--- src/rtl/mult_pkg.sv ---
// Shared types for the sequential shift-and-add multiplier.
package mult_pkg;

   typedef enum logic [1:0] {
      IDLE = 2'd0,
      RUN  = 2'd1,
      DONE = 2'd2
   } mult_state_t;

endpackage

--- src/rtl/full_adder_nb.sv ---
// n-bit adder with carry in/out; the single adder on the multiplier datapath.
module full_adder_nb #(
   parameter int n = 32
) (
   input  logic [n-1:0] a,
   input  logic [n-1:0] b,
   input  logic         cin,
   output logic [n-1:0] sum,
   output logic         cout
);

   logic [n:0] total;

   // Operands are zero-extended by one bit so the carry out lands in total[n].
   assign total       = {1'b0, a} + {1'b0, b} + {{n{1'b0}}, cin};
   assign {cout, sum} = total;

endmodule

--- src/rtl/seq_multiplier_nb.sv ---
// Unsigned n x n -> 2n shift-and-add multiplier, one iteration per clock,
// built around a single full_adder_nb.
module seq_multiplier_nb
   import mult_pkg::*;
#(
   parameter int n = 32
) (
   input  logic           clk,
   input  logic           rst,
   input  logic           start,
   input  logic [n-1:0]   a,
   input  logic [n-1:0]   b,
   output logic           busy,
   output logic           done,
   output logic [2*n-1:0] product
);

   localparam int cw = $clog2(n) + 1;
   localparam logic [cw-1:0] last_iter = cw'(n - 1);

   mult_state_t state, state_nxt;
   logic [n-1:0]  mcand;
   logic [n-1:0]  hi;
   logic [n-1:0]  lo;
   logic [cw-1:0] cnt;

   logic [n-1:0] addend;
   logic [n-1:0] sum;
   logic         cout;
   logic         load;
   logic         step;

   // lo[0] is the current multiplier bit: add the multiplicand or nothing.
   assign addend = lo[0] ? mcand : '0;

   full_adder_nb #(.n(n)) u_adder (
      .a   (hi),
      .b   (addend),
      .cin (1'b0),
      .sum (sum),
      .cout(cout)
   );

   // NOTE: every output of this block gets a default first so no latch is inferred.
   always_comb begin
      state_nxt = state;
      load      = 1'b0;
      step      = 1'b0;
      busy      = (state == RUN);
      done      = (state == DONE);
      unique case (state)
         IDLE: begin
            if (start) begin
               load      = 1'b1;
               state_nxt = RUN;
            end
         end
         RUN: begin
            step = 1'b1;
            if (cnt == last_iter) state_nxt = DONE;
         end
         DONE: begin
            load      = start;
            state_nxt = start ? RUN : IDLE;
         end
         default: state_nxt = IDLE;
      endcase
   end

   // NOTE: sequential state uses non-blocking assignments so every register
   // samples the pre-edge values of its neighbours.
   always_ff @(posedge clk) begin
      if (rst) begin
         state <= IDLE;
         mcand <= '0;
         hi    <= '0;
         lo    <= '0;
         cnt   <= '0;
      end else begin
         state <= state_nxt;
         if (load) begin
            mcand <= a;
            lo    <= b;
            hi    <= '0;
            cnt   <= '0;
         end else if (step) begin
            // The carry becomes the new top bit of hi, so the shift loses nothing.
            {hi, lo} <= {cout, sum, lo[n-1:1]};
            cnt      <= cnt + cw'(1);
         end
      end
   end

   assign product = {hi, lo};

endmodule
--- config.mk ---
export PLATFORM = ihp-sg13g2
export DESIGN_NAME = seq_multiplier_nb
export DESIGN_NICKNAME = d
export VERILOG_FILES = /design/src/rtl/mult_pkg.sv /design/src/rtl/full_adder_nb.sv /design/src/rtl/seq_multiplier_nb.sv
export SDC_FILE = /design/constraint.sdc
export NUM_CORES = 1
export LEC_CHECK = 0
export BUFFER_PORTS_ARGS = -buffer_cell sg13g2_buf_4
export CELL_PAD_IN_SITES_DETAIL_PLACEMENT = 0
export CELL_PAD_IN_SITES_GLOBAL_PLACEMENT = 2
export CORE_AREA = 22 22 222 225
export DETAILED_ROUTE_END_ITERATION = 16
export DIE_AREA = 0 0 244 247
export HOLD_SLACK_MARGIN = 0.15
export PLACE_DENSITY_LB_ADDON = 0.1
export SYNTH_ARGS = -nofsm -noshare
export SYNTH_HDL_FRONTEND = slang
export SYNTH_SLANG_ARGS = --single-unit
export TNS_END_PERCENT = 5
--- constraint.sdc ---
create_clock -name clk -period 2 [get_ports clk]
set_clock_uncertainty 0.15 [all_clocks]
set_input_delay 0.4 -clock clk [delete_from_list [all_inputs] [get_ports clk]]
set_output_delay 0.4 -clock clk [all_outputs]
set_load 0.1 [all_outputs]
# Word-level counts from Yosys, hierarchy flattened
# Index checks and enable logic that the tools add are counted.
# totals
reg_bits	104
output_inout_bits	66
# classes
add_sub_neg	2
n_eq_ne	5
muxes	10
reduce_logical	4
# ops
cell	n
32-bit 2-to-1 mux	3
32-bit by 32-bit adder with 33-bit output	1
6-bit by 1-bit adder with 6-bit output (second input constant)	1
6-bit by 5-bit equality test with 1-bit output (second input constant)	1
2-bit one-hot mux with 3 select lines	1
2-bit 2-to-1 mux	2
1-bit 2-to-1 mux	3
2-bit by 1-bit equality test with 1-bit output (second input constant)	1
2-bit equality test (second input constant)	1
2-bit logical NOT	1
2-bit by 1-bit inequality test with 1-bit output (second input constant)	1
2-bit inequality test (second input constant)	1
1-bit one-hot mux with 2 select lines	1
2-bit AND reduction	1
2-bit nonzero test	1
2-bit OR reduction	1

# Depth between registers and ports, before layout
# Gate-level depths: netlist of run 1.
# depth
ltp_word	4
depth_mapped	15
mapped_depth_nobuf	12

# By module
# Synthesis of run 1 repeated with hierarchy kept, for this count alone.
# hier_totals
cells_unflattened	823
area_unflattened_um2	12181.7
# modules_own_cells
mod	instances	cells_per_inst	area_per_inst_um2
seq_multiplier_nb	1	542	9231.7
full_adder_nb	1	281	2950.0

# Worst setup path before layout of run 1
# OpenSTA, ideal clock, no wires.
# synth_path
path_type	reg-to-reg
from	register hi[1]
to	register hi[30]
setup_ns	0.132
arrival_time_ns	2.149
path_slack_ns	-0.430
stages_incl_launch_ff	14
n_path_buf	1
synth_period_minus_slack_ns	2.430
cell_sequence	dfrbpq_1 > buf_8 > nor2_2 > a221oi_1 > a21o_1 > and2_1 > a21oi_2 > a221oi_1 > a221oi_1 > o21ai_1 > o21ai_1 > o21ai_1 > nand2b_1 > nand4_1
# synth_between
elab_chain_len	1
# synth_rtl
item	line	text
start: declaration	seq_multiplier_nb.sv:23	logic [n-1:0] hi;
start signal: assignment	seq_multiplier_nb.sv:88	{hi, lo} <= {cout, sum, lo[n-1:1]};
32-bit by 32-bit adder with 33-bit output	full_adder_nb.sv:15	assign total = {1'b0, a} + {1'b0, b} + {{n{1'b0}}, cin};
# No other way between the ends.
# A chain may end at the register's enable or synchronous reset.

# Worst setup path after layout of run 1
# layout_path
from	register mcand[1]
to	register hi[28]
# layout_between
elab_chain_len	2
# layout_rtl
item	line	text
start: declaration	seq_multiplier_nb.sv:22	logic [n-1:0] mcand;
start signal: assignment	seq_multiplier_nb.sv:75	mcand <= '0;
start signal: assignment	seq_multiplier_nb.sv:82	mcand <= a;
32-bit 2-to-1 mux	seq_multiplier_nb.sv:34	assign addend = lo[0] ? mcand : '0;
32-bit by 32-bit adder with 33-bit output	full_adder_nb.sv:15	
# No other way between the ends.

==> metrics, run 1 <==
total number of placement rows 53; Total Die Area 60270 sq um; Worst Slack Setup Final -0.1769 ns; total core area 40000 sq um; Antenna Nets Post-Route 0; total CTS buffers 17; class of the tightest hold or removal check primary input to flip-flop; TritonCTS clock tree done; maximum number of pins on one net before global-route repair 17; root buffer selected by CTS sg13g2_buf_8; commonest register cell after synthesis sg13g2_dfrbpq_1; kind of cell with the highest combined delay on the critical path compound AO/OA/AOI/OAI gates; number of unique standard cell types used by synthesis 35; largest voltage drop on the vdd net 5914 uV; sequential group share of total power 50.4%; Fin. Hold Viols 0; worst-case headroom to the max-slew limit 88.58%; Final min period 2.177 ns; minimum setup slack after placement -0.2212 ns; leakage power of the design 1.431 uW; Clk Latency, worst-skew pair 0.30 ns; internal power consumption 4656 uW; clock buffer depth 2; worst-path cell chain buf_1 -> nor2_2 -> a221oi_1 -> a21o_1 -> buf_1 -> and2_1 -> a21oi_2 -> a221oi_1 -> buf_2 -> a221oi_1 -> buf_2 -> o21ai_1 -> buf_2 -> or3_2 -> o21ai_1 -> xnor2_1 -> o21ai_1; layout-stage area growth over the synthesis result 43.45%; worst-path cell with the longest stage delay sg13g2_dfrbpq_1; I/O pin total 133; die width 244 um; cell area after synthesis 13040 sq um; total number of nets in the final design 1501; slew at the pin closest to its max-slew limit 0.2862 ns; clock tree sinks 104; final max-slew violation count 0; combinational share of power 18.2%; RSZ-0062 raised after global routing yes; count of inserted antenna diode cells 0; # H-tree levels 4; share of post-route cells with drive strength above 1 15.27%; via total after detailed routing 7383; initial antenna violation count 0; number of buffers and inverters on the critical path 5; switch share 23.44%; area of all placed cells without fillers 18700 sq um; clock network power share 31.4%; GPL Wtd Cong 0.5283; setup violators final 11; wire length of the first global-routing pass 51240 um; post-DP HPWL 26610 um; number of warnings issued by yosys 1; TAP cells 0; GRT Util Overall 7.341%; Net Sw Power 1426 uW; worst hold-check slack 0.1635 ns; placed cell areas 16670 sq um; Critical Path End Type flip-flop; initial cell density of the core 32.59%; portion of the post-synthesis area used by sequential elements 39.08%; maximum net fanout on the critical path 5; total power draw 6083 uW; failing checks max-fanout violations, negative setup slack; DIE HEIGHT 247 um; I/O Buffers 132; achievable frequency 459.4 MHz; DRC violation count after routing 0; CTS clock-pin slew for the worst setup and hold paths 0.03 ns; Pre-antenna DRT Iters 4; remaining global-route overflow 0; outcome finished with violations; portion of the clock cycle consumed by the worst path in the final layout 108.8%; Mean Syn Cell Area 13.59 sq um; detailed-route wire length per cell 22.67 um; CP Data Required Time 2.02 ns; number of max-cap violations 0; total routed wirelength 32810 um; Worst setup SP type flip-flop; Setup Crit Path Kind flip-flop to flip-flop; number of max-fanout violations in the final report 1; post-synthesis sequential element count 104; signal arrival time at the worst endpoint 2.20 ns; initial DRC count 230; max incr delay on CP 0.19 ns; routed vias/inst 5.102; Pwr per Cell Area 325.3 nW/um^2; setup TNS -0.8932 ns; vias in the first global route 7866; number of standard cells after synthesis 959
==> cell usage after synthesis, drive strengths merged, types with 23 or more instances <==
| library cell | number | area share (%) |
|---|---|---|
| and2 | 23 | 1.6 |
| nor2b | 23 | 1.6 |
| nor2 | 171 | 9.5 |
| nor4 | 36 | 3.0 |
| dfrbpq | 104 | 39 |
| xnor2 | 30 | 3.3 |
| buf | 93 | 7.3 |
| a22oi | 24 | 2.0 |
| a21oi | 79 | 5.5 |
| nand2 | 139 | 7.8 |
| o21ai | 67 | 4.7 |
| xor2 | 36 | 4.0 |
==> cell type report <==
type / instances / area [sq um]
clock buffer: 24 / 800.2
clock inverter: 8 / 43.55
fill: 2520 / 21300
inverter: 19 / 105.2
multi-input combinational: 742 / 6926
sequential: 104 / 5140
tie: 104 / 754.8
timing repair buffer: 446 / 4932
==> cell families after synthesis <==
logic type                Yosys count  share of synthesized area [%]
and+or+nand+nor                   476                          29.90
AOI/OAI and AO/OA                 195                          14.82
buffers and inverters             112                          8.101
DFF                               104                          39.08
xor gates and xnor gates           66                          7.349
muxes                               5                         0.6959
other                               1                        0.05568
==> metal layers <==
layer	routed length (um)	track usage, %	share of wire [%]
Metal2	18070	18.08	55
Metal3	14400	11.87	44
Metal4	329	0	1.0
Metal5	0	0	0
==> worst paths after layout <==
check	from	to	slack, ns	depth (start not counted)
worst max-delay path	mcand[1]	hi[28]	-0.18	17
worst min-delay path	b[2]	lo[2]	0.16	3
worst max register to register	mcand[1]	hi[28]	-0.18	17
worst min register to register	lo[13]	lo[13]	0.18	2
==> stage by stage <==
step,std cells,utilization [%]
2_1_floorplan,1062,-
3_3_place_gp,1343,41.66
3_5_place_dp,1343,41.66
4_1_cts,1447,46.71
5_1_grt,1447,46.75
6_report,1447,46.75
==> layout by cell type, fill, tap and decap left out, types with 23 or more instances in the layout <==
master and instances:
sg13g2_a21oi_1 76, sg13g2_a22oi_1 24, sg13g2_and2_1 23, sg13g2_buf_1 226, sg13g2_buf_4 137, sg13g2_dfrbpq_1 79
sg13g2_dfrbpq_2 25, sg13g2_dlygate4sd3_1 62, sg13g2_inv_1 26, sg13g2_nand2_1 136, sg13g2_nor2_1 168, sg13g2_nor4_1 35
sg13g2_o21ai_1 67, sg13g2_tiehi 104, sg13g2_xnor2_1 30, sg13g2_xor2_1 36
==> worst reg2reg max path, delay by kind of cell, from the launching register on <==
family,cells,stage delay [ns]
and+or+nand+nor,3,0.24
buffers and inverters,5,0.53
DFF,1,0.19
xor gates and xnor gates,1,0.11
AOI/OAI and AO/OA,8,0.84
==> what timing repair did <==
action,in CTS,in global routing
pin swaps,26,9
setup buffers,10,0
hold endpoints to repair,61,0
endpoints found under the setup margin,13,19
resized for setup,21,7
hold buffers,62,0
==> state kept, by name, indices dropped and copies added, names as in the netlist <==
name,count
cnt,6
mcand,32
lo,32
hi,32
state,2
==> power groups by stage <==
stage | combinational (uW) | clock [uW] | sequential, uW
after floorplan | 406 | 0 | 3340
after global placement | 1030 | 0 | 3090
after detailed placement | 1030 | 0 | 3090
after CTS | 1120 | 1970 | 3070
after global routing | 1200 | 2040 | 3080
final | 1110 | 1910 | 3060
Note: power is estimated with default switching activity, not from simulation.
==> run 2, diff against run 1 <==
--- a/config.mk
+++ b/config.mk
@@ -5,12 +5,15 @@
 export SDC_FILE = /design/constraint.sdc
 export NUM_CORES = 1
 export LEC_CHECK = 0
+export ABC_AREA = 1
+export ABC_CLOCK_PERIOD_IN_PS = 2000
 export BUFFER_PORTS_ARGS = -buffer_cell sg13g2_buf_4
 export CELL_PAD_IN_SITES_DETAIL_PLACEMENT = 0
 export CELL_PAD_IN_SITES_GLOBAL_PLACEMENT = 2
-export CORE_AREA = 22 22 222 225
+export CORE_AREA = 22 22 206 209
 export DETAILED_ROUTE_END_ITERATION = 16
-export DIE_AREA = 0 0 244 247
+export DIE_AREA = 0 0 228 231
+export GPL_ROUTABILITY_DRIVEN = 0
 export HOLD_SLACK_MARGIN = 0.15
 export PLACE_DENSITY_LB_ADDON = 0.1
 export SYNTH_ARGS = -nofsm -noshare
==> run 2 against run 1 <==
  * The flow still finishes with violations (max-fanout violations, negative setup slack)
  * Highest routed layer unchanged
  * Non-clock buffer count decreased by 61
  * Clock power about the same
  * Critical path type unchanged
  * Synthesized area decreased by 18%
  * Sequential power is essentially flat
  * Register-to-register slack worse by 0.46 ns
  * Via count down 20%
  * Core utilization grew 0.22 points
  * Fmax decreased by 17%
==> metrics, run 2 <==
worst-case headroom to the max-slew limit 83.77%; number of max-fanout violations in the final report 1; TAP cells 0; Pre-antenna DRT Iters 4; DIE HEIGHT 231 um; Mean Syn Cell Area 14.77 sq um; total CTS buffers 17; Pwr per Cell Area 377.2 nW/um^2; I/O pin total 133; max incr delay on CP 0.20 ns; clock network power share 31.4%; class of the tightest hold or removal check flip-flop to flip-flop; kind of cell with the highest combined delay on the critical path buffers and inverters; routed vias/inst 4.919; portion of the post-synthesis area used by sequential elements 47.70%; TritonCTS clock tree done; initial antenna violation count 0; GRT Util Overall 6.620%; top cells by area in the synthesized netlist sg13g2_dfrbpq_1, sg13g2_o21ai_1, sg13g2_a21oi_1; number of unique standard cell types used by synthesis 28; number of placed instances with taps included 1090; cell area after synthesis 10680 sq um; share of post-route cells with drive strength above 1 17.00%; number of filler cells placed in the layout 2107; number of standard cells after synthesis 723; Reg area 5100 sq um; largest voltage drop on the vdd net 6006 uV; Worst setup SP type flip-flop; initial cell density of the core 31.37%; via total after detailed routing 5903; failing checks max-fanout violations, negative setup slack; signal arrival time at the worst endpoint 2.66 ns; top flop regs hi (32), lo (32), mcand (32); most numerous cell types in the synthesized netlist sg13g2_o21ai_1, sg13g2_inv_1, sg13g2_dfrbpq_1; total number of nets in the final design 1255; final max-slew violation count 0; combinational share of power 17.7%; maximum number of pins on one net before global-route repair 17; leading cell type in the layout, fill and taps excluded sg13g2_buf_1; non-filler cells in the finished layout 1200; post-DP HPWL 20580 um; largest family of logic cells by synthesized area compound AO/OA/AOI/OAI gates; Total Die Area 52670 sq um; Setup Crit Path Kind flip-flop to flip-flop; number of buffers and inverters on the critical path 26; simple-gate portion of the synthesized area 14.47%; Final min period 2.636 ns; portion of the clock cycle consumed by the worst path in the final layout 131.8%; slew at the pin closest to its max-slew limit 0.4070 ns; commonest register cell after synthesis sg13g2_dfrbpq_1; total power draw 6032 uW; most repeated cell in the gate-level netlist after synthesis sg13g2_o21ai_1; maximum net fanout on the critical path 5; Clk Latency, worst-skew pair 0.30 ns; post-synthesis sequential element count 104; Net Sw Power 1421 uW; synthesized-area fraction occupied by ao, oa, aoi and oai cells 23.58%; internal power consumption 4610 uW; clock tree sinks 104; leading cell types in the layout, fill and taps excluded sg13g2_buf_1, sg13g2_buf_4, sg13g2_inv_1, sg13g2_o21ai_1, sg13g2_tiehi; Worst R2R Setup Slack -0.64 ns; CTS clock-pin slew for the worst setup and hold paths 0.03 ns; total routed wirelength 25540 um; Fin. Hold Viols 0; RSZ-0062 raised after global routing yes; outcome finished with violations; switch share 23.56%; proportion of synthesized area in mux cells 0%; Antenna Nets Post-Route 0; achievable frequency 379.3 MHz; total core area 34050 sq um; clock buffer depth 2; worst-path cell with the longest stage delay sg13g2_dfrbpq_2; CP Data Required Time 2.03 ns; area taken by multi-input logic gates 4507 sq um; xor and xnor area share after synthesis 3.805%; I/O Buffers 132; number of max-cap violations 0; number of warnings issued by yosys 1; # H-tree levels 4; die width 228 um; post-synth top area share 47.70%; initial DRC count 186; sequential group share of total power 50.8%; detailed-route wire length per cell 21.28 um; layout-stage area growth over the synthesis result 49.74%; leakage power of the design 1.221 uW; vias in the first global route 6393; setup violators final 18; wire length of the first global-routing pass 40410 um; Synth area leader sg13g2_dfrbpq_1; Critical Path End Type flip-flop; DRC violation count after routing 0; Worst Slack Setup Final -0.6365 ns; total number of placement rows 49; count of inserted antenna diode cells 0; remaining global-route overflow 0; root buffer selected by CTS sg13g2_buf_8; cell seen most often among critical-path stages sg13g2_buf_1
run 2: per-layer routing:
metal / routed length, um / global-route usage, % / up-vias
Metal5: 0 / 0 / -
Metal4: 359 / 0.1072 / 0
Metal3: 11440 / 11.05 / 54
Metal2: 13740 / 15.79 / 2495
Metal1: - / - / 3354
run 2: power groups by stage:
stage	Sequential, uW	Clock, uW	Combinational (uW)
after floorplan	3410	0	346
after global placement	3090	0	1010
after detailed placement	3090	0	1020
after CTS	3070	1950	1070
after global routing	3080	2030	1160
final	3070	1900	1070
run 2: final timing paths:
check	start	endpoint	cells after the start
hold / removal	mcand[28]	mcand[28]	2
setup reg to reg	lo[0]	hi[1]	30
hold reg to reg	mcand[28]	mcand[28]	2
setup / recovery	lo[0]	hi[1]	30
run 2: layout make-up:
cell class,count,share of cell area [%]
inverter,119,4.095
multi-input combinational,457,28.18
clock buffer,23,4.957
timing repair buffer,385,25.89
tie,104,4.719
clock inverter,8,0.2723
sequential,104,31.89
run 2: worst register-to-register path, delay by kind of cell (launching register included):
family	cells	stage delay, ns
buffers and inverters	26	1.76
flip-flops	1	0.20
AO/OA/AOI/OAI	2	0.20
AND/OR/NAND/NOR	1	0.09
XOR/XNOR	1	0.09
run 2: through the flow:
stage | instance area, sq um | hold slack [ns] | utilization, % | TNS (ns) | worst slack (ns)
final | 15990 | 0.1504 | 46.97 | -6.147 | -0.6365
after global routing | 15990 | 0.1519 | 46.97 | -10.70 | -0.8409
after CTS | 15940 | 0.1502 | 46.81 | -5.714 | -0.5237
after detailed placement | 14170 | 0.1439 | 41.61 | -5.085 | -0.4933
after global placement | 14170 | 0.1391 | 41.61 | -4.594 | -0.4635
after floorplan | 11430 | 0.1252 | - | -5.973 | -0.5713
run 2: cell families (layout without fill, tap and decap cells):
logic type	after synthesis	in the layout
flip-flops	104	104
buffers and inverters	161	535
AO/OA/AOI/OAI	256	256
AND/OR/NAND/NOR	173	173
other	1	104
XOR/XNOR	28	28
run 2: timing repair:
| item | CTS | global route |
|---|---|---|
| endpoints found under the setup margin | 16 | 22 |
| pin swaps | 5 | 9 |
| endpoints found under the hold margin | 40 | 1 |
| setup buffers | 34 | 6 |
| resized for setup | 9 | 4 |
| hold buffers | 40 | 1 |
==> run 3, diff against run 2 <==
--- a/config.mk
+++ b/config.mk
@@ -5,18 +5,19 @@
 export SDC_FILE = /design/constraint.sdc
 export NUM_CORES = 1
 export LEC_CHECK = 0
-export ABC_AREA = 1
 export ABC_CLOCK_PERIOD_IN_PS = 2000
 export BUFFER_PORTS_ARGS = -buffer_cell sg13g2_buf_4
 export CELL_PAD_IN_SITES_DETAIL_PLACEMENT = 0
 export CELL_PAD_IN_SITES_GLOBAL_PLACEMENT = 2
-export CORE_AREA = 22 22 206 209
+export CORE_AREA = 22 22 216 219
 export DETAILED_ROUTE_END_ITERATION = 16
-export DIE_AREA = 0 0 228 231
+export DIE_AREA = 0 0 238 241
 export GPL_ROUTABILITY_DRIVEN = 0
 export HOLD_SLACK_MARGIN = 0.15
 export PLACE_DENSITY_LB_ADDON = 0.1
+export SKIP_CTS_REPAIR_TIMING = 1
 export SYNTH_ARGS = -nofsm -noshare
 export SYNTH_HDL_FRONTEND = slang
+export SYNTH_HIERARCHICAL = 1
 export SYNTH_SLANG_ARGS = --single-unit
 export TNS_END_PERCENT = 5
==> run 3 against run 2 <==
  * The run still ends with max-fanout violations, negative setup slack unresolved
  * Sequential power fell by 2%
  * Design area up 7.4%
  * Routed wire length grew 15%
  * Largest cell class is now multi-input combinational cells
==> metrics, run 3 <==
DIE HEIGHT 241 um; clock buffer depth 2; Critical path origin lo[0]; total CTS buffers 17; setup TNS -2.598 ns; CP Data Required Time 2.03 ns; Setup Crit Path Kind flip-flop to flip-flop; class of the tightest hold or removal check flip-flop to flip-flop; wire length of the first global-routing pass 45230 um; Pre-antenna DRT Iters 4; maximum net fanout on the critical path 8; GRT Util Overall 6.781%; sequential group share of total power 52.0%; switch share 21.87%; leading cell types in the layout, fill and taps excluded sg13g2_buf_1, sg13g2_nand2_1, sg13g2_buf_4; portion of the clock cycle consumed by the worst path in the final layout 114.4%; count of inserted antenna diode cells 0; Worst Slack Setup Final -0.2875 ns; crit path to hi[24]; combinational share of power 14.4%; leakage power of the design 1.357 uW; number of placed instances with taps included 1214; CTS clock-pin slew for the worst setup and hold paths 0.03 ns; total routed wirelength 29430 um; top cells by area in the synthesized netlist sg13g2_dfrbpq_1, sg13g2_nand2_1, sg13g2_a21oi_1; leading cell type in the layout, fill and taps excluded sg13g2_buf_1; portion of the post-synthesis area used by sequential elements 41.82%; number of standard cells after synthesis 823; routed vias/inst 5.107; clock tree sinks 104; total number of placement rows 51; die width 238 um; clock network power share 33.6%; minimum setup slack after placement -0.3868 ns; initial DRC count 190; internal power consumption 4501 uW; number of filler cells placed in the layout 2353; number of max-fanout violations in the final report 1; worst-case headroom to the max-slew limit 86.92%; number of max-cap violations 0; non-filler cells in the finished layout 1285; most repeated cell in the gate-level netlist after synthesis sg13g2_nand2_1; cell area after synthesis 12180 sq um; initial cell density of the core 32.59%; Mean Syn Cell Area 14.80 sq um; worst hold start mcand[29]; Pwr per Cell Area 335.4 nW/um^2; setup violators final 15; Clk Latency, worst-skew pair 0.30 ns; # H-tree levels 4; total core area 37380 sq um; number of unique standard cell types used by synthesis 39; Antenna Nets Post-Route 0; share of post-route cells with drive strength above 1 15.80%; TritonCTS clock tree done; Critical Path End Type flip-flop; post-synthesis sequential element count 104; signal arrival time at the worst endpoint 2.31 ns; remaining global-route overflow 0; via total after detailed routing 6563; outcome finished with violations; TAP cells 0; DRC violation count after routing 0; R2R Path Start lo[0]; vias in the first global route 6985; Fin. Hold Viols 0; maximum number of pins on one net before global-route repair 17; Worst R2R Setup Slack -0.29 ns; Worst setup SP type flip-flop; I/O pin total 133; Synth area leader sg13g2_dfrbpq_1; post-DP HPWL 23430 um; Net Sw Power 1261 uW; final max-slew violation count 0; total number of nets in the final design 1339; most numerous cell types in the synthesized netlist sg13g2_nand2_1, sg13g2_dfrbpq_1, sg13g2_a21oi_1; initial antenna violation count 0; top flop regs hi (32), lo (32), mcand (32); root buffer selected by CTS sg13g2_buf_8; slew at the pin closest to its max-slew limit 0.3279 ns; detailed-route wire length per cell 22.90 um; capturing point of the worst reg2reg path hi[24]; RSZ-0062 raised after global routing yes; largest voltage drop on the vdd net 19760 uV; failing checks max-fanout violations, negative setup slack; I/O Buffers 132; Final min period 2.287 ns; commonest register cell after synthesis sg13g2_dfrbpq_1; achievable frequency 437.2 MHz; Total Die Area 57360 sq um; reg2reg path depth 16; number of warnings issued by yosys 4; post-synth top area share 41.82%; layout-stage area growth over the synthesis result 41.05%
[run 3: cell types whose count changed in the layout (fill, tap and decap cells not counted), sizes merged, moves of 11 or more]
cell | before | now
a21oi | 96 | 85
inv | 127 | 26
nand2 | 57 | 156
xnor2 | 15 | 42
a21o | 1 | 15
o21ai | 125 | 67
and2 | 4 | 41
xor2 | 13 | 24
a221oi | 34 | 7
nor2 | 39 | 62
nor3 | 27 | 77
[run 3: power groups by stage]
stage	Clock, uW	Combinational, uW	Sequential [uW]
finish	1940	827	3000
global route	2070	901	3010
CTS	1990	788	3000
detailed placement	0	786	3030
global placement	0	787	3030
floorplan	0	346	3230
[run 3: metrics by stage]
step           power (uW)  utilization (%)  hold slack (ns)  cell area (sq um)
6_report             5763            45.96           0.1492              17180
5_1_grt              5981            45.96           0.1511              17180
4_1_cts              5781            44.08          0.08500              16480
3_5_place_dp         3813            41.82           0.1425              15630
3_3_place_gp         3813            41.82           0.1388              15630
2_1_floorplan        3581                -           0.1216              13040
[run 3: critical path, stage by stage, from the launching register on]
cell and delay, ns:
sg13g2_dfrbpq_2 0.20, sg13g2_buf_8 0.09, sg13g2_and2_1 0.08, sg13g2_and2_2 0.10, sg13g2_nor3_2 0.09, sg13g2_a221oi_1 0.11
sg13g2_a221oi_1 0.22, sg13g2_buf_8 0.13, sg13g2_nor3_1 0.04, sg13g2_nor4_2 0.18, sg13g2_o21ai_1 0.13, sg13g2_a221oi_1 0.19
sg13g2_nor2_2 0.10, sg13g2_and4_1 0.10, sg13g2_nor4_2 0.13, sg13g2_nand2_1 0.07, sg13g2_a21oi_1 0.06
[run 3: kinds of logic (layout without fill, tap and decap cells)]
logic type / Yosys count / in the layout / share of synthesized area, %
AO/OA/AOI/OAI: 179 / 179 / 14.16
XOR/XNOR: 66 / 66 / 7.864
buffers and inverters: 68 / 424 / 7.641
flip-flops: 104 / 104 / 41.82
multiplexers: 5 / 5 / 0.7447
other: 2 / 108 / 0.1192
AND/OR/NAND/NOR: 399 / 399 / 27.64
[run 3: area by class of cell]
class | count | area, sq um | area share [%]
inverters | 18 | 110.7 | 0.6441
flip-flops and latches | 104 | 5097 | 29.66
clock inverters | 8 | 43.55 | 0.2534
clock buffers | 24 | 800.2 | 4.657
tie cells | 108 | 783.8 | 4.562
repair buffers | 374 | 4142 | 24.11
multi-input cells | 649 | 6205 | 36.11
[run 3: metal layers]
metal   up-vias  part of all wire, %  global-route usage (%)  wire (um)
Metal1     3660                    -                       -          -
Metal2     2869                   55                   16.32      16160
Metal3       34                   45                   11.35      13160
Metal4        0                 0.38                       0        112
Metal5        -                    0                       0          0
[run 3: worst min path at each step]
stage,endpoint,slack [ns],depth (start not counted)
4_1_cts,mcand[13],0.08,2
3_3_place_gp,mcand[10],0.14,2
5_1_grt,lo[11],0.15,3
3_5_place_dp,mcand[21],0.14,2
2_1_floorplan,mcand[11],0.12,2
6_report,mcand[29],0.15,2
